$ cat src/rtl/multicycle_control_unit_if.sv
// multicycle_control_unit_if: fetch handshake, memory status and datapath control strobes of the control unit
interface multicycle_control_unit_if;
  logic        instrValid;
  logic        instrReady;
  logic [31:0] instruction;
  logic        memReady;
  logic        zero;
  logic [1:0]  seuSignal;
  logic        aluSrc;
  logic [3:0]  aluOp;
  logic        regWrite;
  logic        memRead;
  logic        memWrite;
  logic        memToReg;
  logic        pcWrite;
  logic        pcSrc;
  logic        illegal;
  logic        busy;
  logic [15:0] retired;
  modport master (
    output instrValid, instruction, memReady, zero,
    input  instrReady, seuSignal, aluSrc, aluOp, regWrite, memRead, memWrite,
           memToReg, pcWrite, pcSrc, illegal, busy, retired
  );
  modport slave (
    input  instrValid, instruction, memReady, zero,
    output instrReady, seuSignal, aluSrc, aluOp, regWrite, memRead, memWrite,
           memToReg, pcWrite, pcSrc, illegal, busy, retired
  );
endinterface

$ cat src/rtl/multicycle_control_unit.sv
// multicycle_control_unit: LEGv8-subset multicycle controller (IDLE/DECODE/EXEC/MEM/WB) with retirement counter
module multicycle_control_unit (
  input logic                   clk,
  input logic                   rst,
  multicycle_control_unit_if.slave bus
);
  typedef enum logic [2:0] {IDLE, DECODE, EXEC, MEM, WB} state_t;
  state_t      state, next;
  logic [10:0] ir;
  logic [15:0] retired_q;
  logic        is_r, is_i, is_ld, is_st, is_d, is_b, is_cbz, is_ill, retire, act;
  logic [1:0]  seu;
  logic [3:0]  op;
  // Only the opcode field steers control, so IR holds instruction[31:21]
  assign is_r   = ir inside {11'b10001011000, 11'b11001011000, 11'b10001010000, 11'b10101010000};
  assign is_ld  = ir == 11'b11111000010;
  assign is_st  = ir == 11'b11111000000;
  assign is_d   = is_ld | is_st;
  assign is_i   = !is_r && !is_d && (ir[10:1] inside {10'b1001000100, 10'b1101000100});
  assign is_cbz = !is_r && !is_d && !is_i && ir[10:3] == 8'b10110100;
  assign is_b   = !is_r && !is_d && !is_i && !is_cbz && ir[10:5] == 6'b000101;
  assign is_ill = !(is_r | is_i | is_d | is_cbz | is_b);
  assign seu    = is_b ? 2'b01 : is_cbz ? 2'b10 : is_d ? 2'b11 : 2'b00;
  assign op     = (ir == 11'b11001011000 || (is_i && ir[9])) ? 4'b0110 :
                  ir == 11'b10001010000 ? 4'b0000 :
                  ir == 11'b10101010000 ? 4'b0001 :
                  is_cbz ? 4'b0111 :
                  (is_r | is_i | is_d) ? 4'b0010 : 4'b0000;
  assign act    = rst && state != IDLE;
  always_ff @(posedge clk) begin
    state     <= !rst ? IDLE : next;
    ir        <= !rst ? 11'd0 : (state == IDLE && bus.instrValid) ? bus.instruction[31:21] : ir;
    retired_q <= !rst ? 16'd0 : retired_q + {15'd0, retire};
  end
  always_comb begin
    next   = state;
    retire = 1'b0;
    case (state)
      IDLE:    next = bus.instrValid ? DECODE : IDLE;
      DECODE:  next = is_ill ? IDLE : EXEC;
      EXEC: begin
        next   = (is_r | is_i) ? WB : is_d ? MEM : IDLE;
        retire = is_b | is_cbz;
      end
      MEM: begin
        next   = !bus.memReady ? MEM : is_ld ? WB : IDLE;
        retire = bus.memReady && is_st;
      end
      WB: begin
        next   = IDLE;
        retire = 1'b1;
      end
      default: next = IDLE;
    endcase
    // Outputs are gated by rst so everything reads 0 while reset is held
    bus.instrReady = rst && state == IDLE;
    bus.busy       = act;
    bus.illegal    = rst && state == DECODE && is_ill;
    bus.seuSignal  = act ? seu : 2'b00;
    bus.aluOp      = act ? op : 4'b0000;
    bus.aluSrc     = rst && (state inside {EXEC, MEM, WB}) && (is_i | is_d);
    bus.memRead    = rst && state == MEM && is_ld;
    bus.memWrite   = rst && state == MEM && is_st;
    bus.regWrite   = rst && state == WB;
    bus.memToReg   = rst && state == WB && is_ld;
    bus.pcWrite    = rst && state == EXEC && (is_b | is_cbz);
    bus.pcSrc      = rst && state == EXEC && (is_b | (is_cbz & bus.zero));
    bus.retired    = rst ? retired_q : 16'd0;
  end
endmodule

$ cat src/flat_wrapper.sv
// flat-port wrapper written by rule: the top's interface ports become plain ports
module multicycle_control_unit_flat 
  (clk, rst, bus_instrValid, bus_instruction, bus_memReady, bus_zero, bus_instrReady, bus_seuSignal, bus_aluSrc, bus_aluOp, bus_regWrite, bus_memRead, bus_memWrite, bus_memToReg, bus_pcWrite, bus_pcSrc, bus_illegal, bus_busy, bus_retired);
  multicycle_control_unit_if bus_i ();
  input logic clk;
  input logic rst;
  input wire logic [$bits(bus_i.instrValid)-1:0] bus_instrValid;
  input wire logic [$bits(bus_i.instruction)-1:0] bus_instruction;
  input wire logic [$bits(bus_i.memReady)-1:0] bus_memReady;
  input wire logic [$bits(bus_i.zero)-1:0] bus_zero;
  output wire logic [$bits(bus_i.instrReady)-1:0] bus_instrReady;
  output wire logic [$bits(bus_i.seuSignal)-1:0] bus_seuSignal;
  output wire logic [$bits(bus_i.aluSrc)-1:0] bus_aluSrc;
  output wire logic [$bits(bus_i.aluOp)-1:0] bus_aluOp;
  output wire logic [$bits(bus_i.regWrite)-1:0] bus_regWrite;
  output wire logic [$bits(bus_i.memRead)-1:0] bus_memRead;
  output wire logic [$bits(bus_i.memWrite)-1:0] bus_memWrite;
  output wire logic [$bits(bus_i.memToReg)-1:0] bus_memToReg;
  output wire logic [$bits(bus_i.pcWrite)-1:0] bus_pcWrite;
  output wire logic [$bits(bus_i.pcSrc)-1:0] bus_pcSrc;
  output wire logic [$bits(bus_i.illegal)-1:0] bus_illegal;
  output wire logic [$bits(bus_i.busy)-1:0] bus_busy;
  output wire logic [$bits(bus_i.retired)-1:0] bus_retired;
  assign bus_i.instrValid = bus_instrValid;
  assign bus_i.instruction = bus_instruction;
  assign bus_i.memReady = bus_memReady;
  assign bus_i.zero = bus_zero;
  assign bus_instrReady = bus_i.instrReady;
  assign bus_seuSignal = bus_i.seuSignal;
  assign bus_aluSrc = bus_i.aluSrc;
  assign bus_aluOp = bus_i.aluOp;
  assign bus_regWrite = bus_i.regWrite;
  assign bus_memRead = bus_i.memRead;
  assign bus_memWrite = bus_i.memWrite;
  assign bus_memToReg = bus_i.memToReg;
  assign bus_pcWrite = bus_i.pcWrite;
  assign bus_pcSrc = bus_i.pcSrc;
  assign bus_illegal = bus_i.illegal;
  assign bus_busy = bus_i.busy;
  assign bus_retired = bus_i.retired;
  multicycle_control_unit u_core (.clk(clk), .rst(rst), .bus(bus_i));
endmodule
$ cat config.mk
export PLATFORM = ihp-sg13g2
export DESIGN_NAME = multicycle_control_unit_flat
export DESIGN_NICKNAME = d
export VERILOG_FILES = /design/src/rtl/multicycle_control_unit_if.sv /design/src/rtl/multicycle_control_unit.sv /design/src/flat_wrapper.sv
export SDC_FILE = /design/constraint.sdc
export NUM_CORES = 1
export LEC_CHECK = 0
export CAP_MARGIN = 20
export CORE_UTILIZATION = 60
export CTS_BUF_LIST = sg13g2_buf_16
export DETAILED_ROUTE_END_ITERATION = 10
export DONT_BUFFER_PORTS = 1
export PLACE_DENSITY = 0.84
export SYNTH_ARGS = -nofsm -noshare
export SYNTH_HDL_FRONTEND = slang
export SYNTH_SLANG_ARGS = --single-unit
$ cat constraint.sdc
create_clock -name clk -period 1.34 [get_ports clk]
set_input_delay 0 -clock clk [delete_from_list [all_inputs] [get_ports clk]]
set_output_delay 0 -clock clk [all_outputs]
set_load 0.1 [all_outputs]
==> results of run 1 <==
==> cell type report <==
class / instances / area [sq um] / share of cell area
clock buffer: 9 / 408 / 0.0793
tie: 31 / 225 / 0.0437
sequential: 30 / 1480 / 0.288
multi-input combinational: 189 / 2030 / 0.393
clock inverter: 7 / 38.1 / 0.00740
inverter: 7 / 38.1 / 0.00740
timing repair buffer: 84 / 933 / 0.181
==> state kept, by name, summed over array words and instances (netlist names) <==
signal            flops
u_core.ir            11
u_core.retired_q     16
u_core.state          3
==> worst max-delay path by stage <==
stage | endpoint | from | slack [ps] | cells past startpoint
after floorplan | bus_memWrite | u_core.ir[0] | -40 | 4
after global placement | u_core.retired_q[7] | u_core.ir[6] | 80 | 6
after detailed placement | u_core.retired_q[4] | u_core.ir[6] | 60 | 6
after CTS | u_core.retired_q[4] | u_core.ir[10] | -20 | 7
after global routing | u_core.retired_q[4] | u_core.ir[0] | -60 | 8
final | u_core.retired_q[4] | u_core.ir[0] | -40 | 8
==> power by group through the flow <==
stage                     Sequential, mW  Clock [mW]  Combinational [mW]
after floorplan                     1.26           0              0.0992
after global placement              1.26           0               0.108
after detailed placement            1.26           0               0.111
after CTS                           1.25        1.36               0.145
after global routing                1.26        1.43               0.180
final                               1.26        1.38               0.169
==> cells in the final DEF (no fill, tap or decap), types with 4 or more instances in the layout <==
master / n
dfrbpq_1: 23
buf_1: 42
nor4_2: 4
buf_2: 12
nand2b_1: 7
nand4_1: 6
nor3_2: 6
buf_8: 6
a21oi_2: 10
dfrbpq_2: 7
dlygate4sd3_1: 16
nand2b_2: 4
tiehi: 30
a21oi_1: 23
nor2_1: 23
and2_1: 21
buf_16: 9
mux2_1: 16
nand2_1: 23
buf_4: 8
nand3_1: 18
inv_1: 14
==> kinds of logic (layout without fill, tap and decap cells) <==
family	count (synthesis)	count (layout)	synth area share
AOI/OAI and AO/OA	39	39	0.112
buffers and inverters	22	107	0.0778
muxes	16	16	0.0788
other	2	31	0.00394
DFF	30	30	0.399
and+or+nand+nor	134	134	0.329
==> through the flow <==
stage | utilization | hold slack, ps | cell area [sq um]
finish | 0.876 | 56.7 | 5150
global route | 0.876 | 69.9 | 5150
CTS | 0.841 | 39.7 | 4940
detailed placement | 0.710 | 103 | 4180
global placement | 0.710 | 102 | 4180
floorplan | - | 106 | 3950
==> per-layer routing <==
metal	wire length (um)	part of all wire	up-vias	global-route usage
Metal1	-	-	1055	-
Metal5	39	0.0037	-	0
Metal4	1450	0.14	7	0.00908
Metal2	4970	0.47	1090	0.282
Metal3	4070	0.39	184	0.144
==> repair_timing <==
action,4_1_cts,5_1_grt
hold buffers,16,0
hold endpoints to repair,13,0
pin swaps,2,7
gates resized for setup,6,20
setup buffers,3,12
setup endpoints to repair,5,28
==> critical path: cells and delay by family (launching register included) <==
| family | cells | cell delay (ps) |
|---|---|---|
| AOI/OAI and AO/OA | 2 | 230 |
| DFF | 1 | 170 |
| and+or+nand+nor | 2 | 300 |
| muxes | 1 | 190 |
| buffers and inverters | 3 | 370 |
==> results.yml, run 1 <==
cells_and_area:
  area_delta_synth_final_pct: 39.9
  nets: 389
  drive_above_1_share: 0.204
  fin_cells: 357
  fillCellCount: 169
  antenna_cells: 0
logic_synthesis:
  ys_warn_count: 1
  netlist_instances: 243
  yosys.area.top_type_share: 0.399
  synth.area.top_cells: "dfrbpq_1, mux2_1, a21oi_1"
  synth.distinct_cells: 32
  avgSynthCellArea_sq_um: 15.2
  syn_area_sq_mm: 0.00368
  synth_top_area_cell: "dfrbpq_1"
  yosysSeqAreaShare: 0.399
  synth-seq-cells: 30
  synth_commonest_cells: "dfrbpq_1, nand2_1, nor2_1"
  synthFlopType: "dfrbpq_1"
  yosys.cell_count.top_type: "dfrbpq_1"
timing:
  final.setup.tns_ps: -41.8
  finalHoldViolations: 0
  finClkSkew_ps: 3.95
  drv_fanout: 0
  min_period_over_period: 1.03
  timing.fmax_ghz: 0.725
  final_max_slew_viol_count: 0
  setup_slack_ps: -39.3
  slew_headroom: 0.824
  worst_pin_slew_ps: 441
  setup_violations: 2
  fin_crit_ps: 1380
die:
  tap_cells: 0
  die_area_sq_mm: 0.0128
  io_pins: 69
  die_h_um: 113
  start_util: 0.627
  rows: 20
  die_w_um: 113
  core_area_sq_mm: 0.00588
drt:
  vias: 2336
  drt-total-wl_mm: 10.5
  dr.pass1.iters: 4
  drc: 0
  ant_nets: 0
  wl_per_cell_um: 29.5
  vias_per_cell: 6.54
  drt_iter0_drc: 211
critical_path:
  path_cells: "nand2b_2, nor4_2, buf_2, buf_1, a21oi_2, buf_4, a21oi_1, mux2_1"
  ff2ff_path_depth: 8
  rrSetupSlack_ps: -40
  crit_arrival_ps: 1420
  timing.rr.start: "u_core.ir[0]"
  crit_path_top_delay_cell: "mux2_1"
  cp_data_required_time_ps: 1380
  slowest_delay_ps: 190
  crit_path_end_kind: "flip-flop"
  worstSetupPathType: "flip-flop to flip-flop"
  crit_path_max_fanout: 7
  critPathLaunchType: "flip-flop"
  r2r-end: "u_core.retired_q[4]"
clock_tree:
  cts.clk_slew.worst_paths_ps: 20
  cts_root_buffer: "buf_16"
  cts_buffer_depth: 2
  cts_max_level: 3
  cts_tree: "built"
  cts_buffers: 9
  clock_latency_ps: 160
  cts_sinks: 30
run:
  max_cap_violations: 0
pwr:
  leakagePower_nw: 96.9
  power_frac_seq: 0.448
  p_int_mw: 2.30
  pwr-share-clk: 0.492
  ir_worst_vdd_mv: 3.53
  switching_power_mw: 0.516
  p_per_area_mw_per_mm2: 546
  swShare: 0.183
  p_total_mw: 2.81
  p_comb_frac: 0.060
placed_design:
  hpwlAfterDp_mm: 5.59
  dp_slack_ps: 59.9
  io_buffers: 0
  place_congestion: 0.477
  dp_cells: 309
global_routing:
  grt_pass1_vias: 2109
  grt_max_degree: 21
  overflow: 0
  grt_usage: 0.104
  grt_pass1_wl_mm: 14.4
  antenna_found_initial: 0
status:
  violations: "setup timing"
  status: "finished with violations"
min_path:
  hp-class: "primary input to flip-flop"
  min_from: "rst"
  hold_path_end: "u_core.retired_q[6]"
  holdPathStages: 2
Note: power is estimated with default switching activity, not from simulation.
==> run 2: changes to the inputs <==
--- a/config.mk
+++ b/config.mk
@@ -11,6 +11,7 @@
 export DETAILED_ROUTE_END_ITERATION = 10
 export DONT_BUFFER_PORTS = 1
 export PLACE_DENSITY = 0.84
+export RECOVER_POWER = 100
 export SYNTH_ARGS = -nofsm -noshare
 export SYNTH_HDL_FRONTEND = slang
 export SYNTH_SLANG_ARGS = --single-unit
==> results.yml, run 2 (synthesis results as in run 1) <==
timing:
  timing.fmax_ghz: 0.725
  slew_headroom: 0.824
  fin_crit_ps: 1380
  finalHoldViolations: 0
  setup_slack_ps: -39.2
  worst_pin_slew_ps: 442
  finClkSkew_ps: 4.27
  setup_violations: 2
  holdWs_ps: 56.4
  final_max_slew_viol_count: 0
  min_period_over_period: 1.03
  drv_fanout: 0
clock_tree:
  cts.clk_slew.worst_paths_ps: 20
  cts_root_buffer: "buf_16"
  cts_max_level: 3
  cts_buffers: 9
  cts_buffer_depth: 2
  cts_sinks: 30
  cts_tree: "built"
  clock_latency_ps: 160
placed_design:
  dp_slack_ps: 59.9
  place_congestion: 0.477
  io_buffers: 0
  hpwlAfterDp_mm: 5.59
status:
  violations: "setup timing"
  status: "finished with violations"
drt:
  vias: 2326
  vias_per_cell: 6.52
  drc: 0
  wl_per_cell_um: 29.4
  drt_iter0_drc: 221
  dr.pass1.iters: 4
  drt-total-wl_mm: 10.5
  ant_nets: 0
critical_path:
  r2r-end: "u_core.retired_q[4]"
  critPathLaunchType: "flip-flop"
  worstSetupPathType: "flip-flop to flip-flop"
  cp-endpoint: "u_core.retired_q[4]"
  crit_path_max_fanout: 7
  startpoint: "u_core.ir[0]"
  rrSetupSlack_ps: -40
  ff2ff_path_depth: 8
  timing.rr.start: "u_core.ir[0]"
  crit_path_end_kind: "flip-flop"
  crit_arrival_ps: 1410
  cp_data_required_time_ps: 1380
die:
  core_area_sq_mm: 0.00588
  io_pins: 69
  start_util: 0.627
  die_area_sq_mm: 0.0128
  die_w_um: 113
  tap_cells: 0
  die_h_um: 113
  rows: 20
cells_and_area:
  largest_register_ffs: 16
  antenna_cells: 0
  nets: 389
  mostFrequentLayoutCells: "buf_1, tiehi"
  fillCellCount: 169
  area_delta_synth_final_pct: 39.8
  largest_register: "u_core.retired_q"
  drive_above_1_share: 0.199
  layout_commonest_cell: "buf_1"
  top_regs: "u_core.retired_q x16, u_core.ir x11, u_core.state x3"
pwr:
  p_per_area_mw_per_mm2: 546
  leakagePower_nw: 97.2
  ir_worst_vdd_mv: 3.50
global_routing:
  globalRoutemetal4Util: 0.00908
  grt_pass1_wl_mm: 14.4
  top_usage_layer: "Metal2"
  antenna_found_initial: 0
  grt_usage: 0.104
  grt_pass1_vias: 2109
  overflow: 0
  grt_max_degree: 21
  metal2_usage: 0.282
  globalRoutemetal3Util: 0.144
min_path:
  hp-class: "primary input to flip-flop"
run:
  max_cap_violations: 0
[run 2: cell count changes in the layout (fill, tap and decap cells not counted)]
| cell | before | now |
|---|---|---|
| buf_1 | 42 | 44 |
| buf_2 | 12 | 10 |
[run 2: cell type report]
| type | count | area [sq um] | area share |
|---|---|---|---|
| multi-input combinational | 189 | 2030 | 0.394 |
| sequential | 30 | 1480 | 0.288 |
| timing repair buffer | 84 | 929 | 0.180 |
| clock buffer | 9 | 408 | 0.0793 |
| tie | 31 | 225 | 0.0437 |
| clock inverter | 7 | 38.1 | 0.00740 |
| inverter | 7 | 38.1 | 0.00740 |
[run 2: where the power goes]
group          total, mW  switching (mW)  internal [mW]
logic              0.168           0.104         0.0647
clock network       1.38           0.392          0.990
registers           1.26          0.0175           1.24
[run 2: metrics by stage]
stage	setup TNS (ps)	power, mW	cell area [sq um]	instances	util
3_5_place_dp	0	1.37	4180	309	0.710
4_1_cts	-31.3	2.76	4940	344	0.841
6_report	-39.5	2.81	5150	357	0.876
3_3_place_gp	0	1.37	4180	309	0.710
5_1_grt	-273	2.87	5150	357	0.876
2_1_floorplan	-113	1.36	3950	272	-
[run 2: timing repair]
action | in CTS | in global routing
endpoints found under the hold margin | 13 | 0
endpoints found under the setup margin | 5 | 28
gates resized for setup | 6 | 20
hold buffers | 16 | 0
setup buffers | 3 | 12
pin swaps | 2 | 7
[run 2: how the worst min path moves through the flow]
stage / startpoint / to / slack [ps] / cells past startpoint
5_1_grt: rst / u_core.retired_q[8] / 70 / 2
6_report: rst / u_core.retired_q[6] / 60 / 2
2_1_floorplan: bus_instruction[26] / u_core.ir[5] / 110 / 2
3_5_place_dp: rst / u_core.state[0] / 100 / 2
3_3_place_gp: rst / u_core.state[0] / 100 / 2
4_1_cts: bus_memReady / u_core.state[0] / 40 / 3
[run 2: routing by layer]
| layer | share of wire | routed length, um |
|---|---|---|
| Metal5 | 0.0023 | 24 |
| Metal4 | 0.15 | 1580 |
| Metal3 | 0.39 | 4050 |
| Metal2 | 0.46 | 4850 |
[run 2: worst max-delay path, stage by stage, from the launching register on]
cell and delay, ps:
dfrbpq_1 170, nand2b_2 150, nor4_2 160, buf_2 140, buf_1 90, a21oi_2 100, buf_4 130, a21oi_1 130
mux2_1 190
==> run 3: changes to the inputs <==
--- a/config.mk
+++ b/config.mk
@@ -6,6 +6,7 @@
 export NUM_CORES = 1
 export LEC_CHECK = 0
 export CAP_MARGIN = 20
+export CORE_MARGIN = 20
 export CORE_UTILIZATION = 60
 export CTS_BUF_LIST = sg13g2_buf_16
 export DETAILED_ROUTE_END_ITERATION = 10
==> constraint.sdc (replaced) <==
create_clock -name clk -period 1.4 [get_ports clk]
set_input_delay 0 -clock clk [delete_from_list [all_inputs] [get_ports clk]]
set_output_delay 0 -clock clk [all_outputs]
set_load 0.1 [all_outputs]
==> results.yml, run 3 (synthesis results as in run 1) <==
status:
  status: "finished, final reports clean"
timing:
  worst_pin_slew_ps: 434
  final_max_slew_viol_count: 0
  slew_headroom: 0.827
  holdWs_ps: 54.9
  drv_fanout: 0
  fin_crit_ps: 1340
  setup_violations: 0
  min_period_over_period: 0.960
  timing.fmax_ghz: 0.744
  finalHoldViolations: 0
  finClkSkew_ps: 3.41
die:
  start_util: 0.627
  core_area_sq_mm: 0.00588
  die_w_um: 118
  die_h_um: 118
  rows: 20
  tap_cells: 0
  io_pins: 69
  die_area_sq_mm: 0.0140
placed_design:
  io_buffers: 0
  hpwlAfterDp_mm: 5.56
  place_congestion: 0.516
cells_and_area:
  mostFrequentLayoutCells: "buf_1, tiehi, dfrbpq_1"
  top_regs: "u_core.retired_q x16, u_core.ir x11, u_core.state x3"
  largest_register_ffs: 16
  fillCellCount: 220
  layout_commonest_cell: "buf_1"
  largest_register: "u_core.retired_q"
  antenna_cells: 0
  nets: 369
  area_delta_synth_final_pct: 30.8
  final_util: 0.820
  drive_above_1_share: 0.151
clock_tree:
  cts_buffers: 9
  cts.clk_slew.worst_paths_ps: 20
  cts_max_level: 3
  clock_latency_ps: 160
  cts_sinks: 30
  cts_buffer_depth: 2
  cts_root_buffer: "buf_16"
  cts_tree: "built"
min_path:
  hp-class: "primary input to flip-flop"
critical_path:
  cp_data_required_time_ps: 1400
  timing.rr.start: "u_core.ir[6]"
  crit_arrival_ps: 1340
  ff2ff_path_depth: 6
  startpoint: "u_core.ir[10]"
  critPathLaunchType: "flip-flop"
  cp-endpoint: "bus_memWrite"
  worstSetupPathType: "flip-flop to primary output"
  crit_path_end_kind: "primary output"
  rrSetupSlack_ps: 70
  crit_path_max_fanout: 5
  r2r-end: "u_core.retired_q[7]"
pwr:
  ir_worst_vdd_mv: 9.74
  p_per_area_mw_per_mm2: 539
  leakagePower_nw: 105
drt:
  vias_per_cell: 6.16
  dr.pass1.iters: 4
  dr_wl_metal4_um: 742
  ant_nets: 0
  wl_per_cell_um: 26.6
  drt-total-wl_mm: 8.82
  drc: 0
  metal2Wirelength_mm: 4.47
  drt_iter0_drc: 187
  vias: 2046
  wl_metal3_mm: 3.61
global_routing:
  grt_pass1_vias: 1961
  grt_max_degree: 21
  grt_usage: 0.0852
  grt_pass1_wl_mm: 13.1
  overflow: 0
  antenna_found_initial: 0
run:
  max_cap_violations: 0
## run 3: cell types whose count changed in the layout (fill, tap and decap cells not counted), sizes merged
cell,previous run,this run
buf,77,59
inv,14,9
dlygate4sd3,16,14
## run 3: timing repair
item | in CTS | in global routing
endpoints found under the setup margin | 1 | 14
setup buffers | 0 | 3
endpoints found under the hold margin | 13 | 0
pin swaps | 0 | 2
hold buffers | 14 | 0
resized for setup | 1 | 8
cloned | 0 | 0
## run 3: area by class of cell
type | count | area [sq um] | area share
inverter | 7 | 38.1 | 0.00791
tie | 31 | 225 | 0.0467
multi-input combinational | 189 | 1970 | 0.409
sequential | 30 | 1470 | 0.305
clock inverter | 2 | 10.9 | 0.00226
clock buffer | 9 | 408 | 0.0847
timing repair buffer | 64 | 697 | 0.145
## run 3: report_power, final
part           internal, mW  switching (mW)
registers              1.19          0.0155
clock network         0.935           0.324
logic                0.0504          0.0869
total                  2.17           0.426
## run 3: metal layers
metal   global-route usage  vias up  share of wire
Metal1                   -     1012              -
Metal2               0.239      917           0.51
Metal4             0.00205        0          0.084
Metal3               0.116      117           0.41
Metal5                   0        -              0
## run 3: critical path: stages (launching register included)
cell	delay [ps]
dfrbpq_1	250
nand2b_2	100
nor4_2	140
buf_2	130
nand2_2	90
buf_2	130
nor4_2	170
buf_8	150
## run 3: worst min-delay path by stage
stage	start	end	slack, ps	depth (start not counted)
2_1_floorplan	bus_instruction[25]	u_core.ir[4]	110	2
3_3_place_gp	rst	u_core.state[0]	100	2
3_5_place_dp	rst	u_core.state[0]	100	2
4_1_cts	rst	u_core.retired_q[15]	50	2
5_1_grt	rst	u_core.retired_q[3]	60	2
6_report	rst	u_core.retired_q[8]	50	2
## run 3: stage by stage
stage               cells  cell area (sq um)  power, mW  TNS, ps  setup slack, ps
floorplan             272               3940       1.30        0             5.03
global placement      303               4100       1.30        0              130
detailed placement    303               4100       1.31        0             97.7
CTS                   328               4750       2.59        0             1.64
global route          332               4820       2.65     -154            -46.9
finish                332               4820       2.60        0             56.6
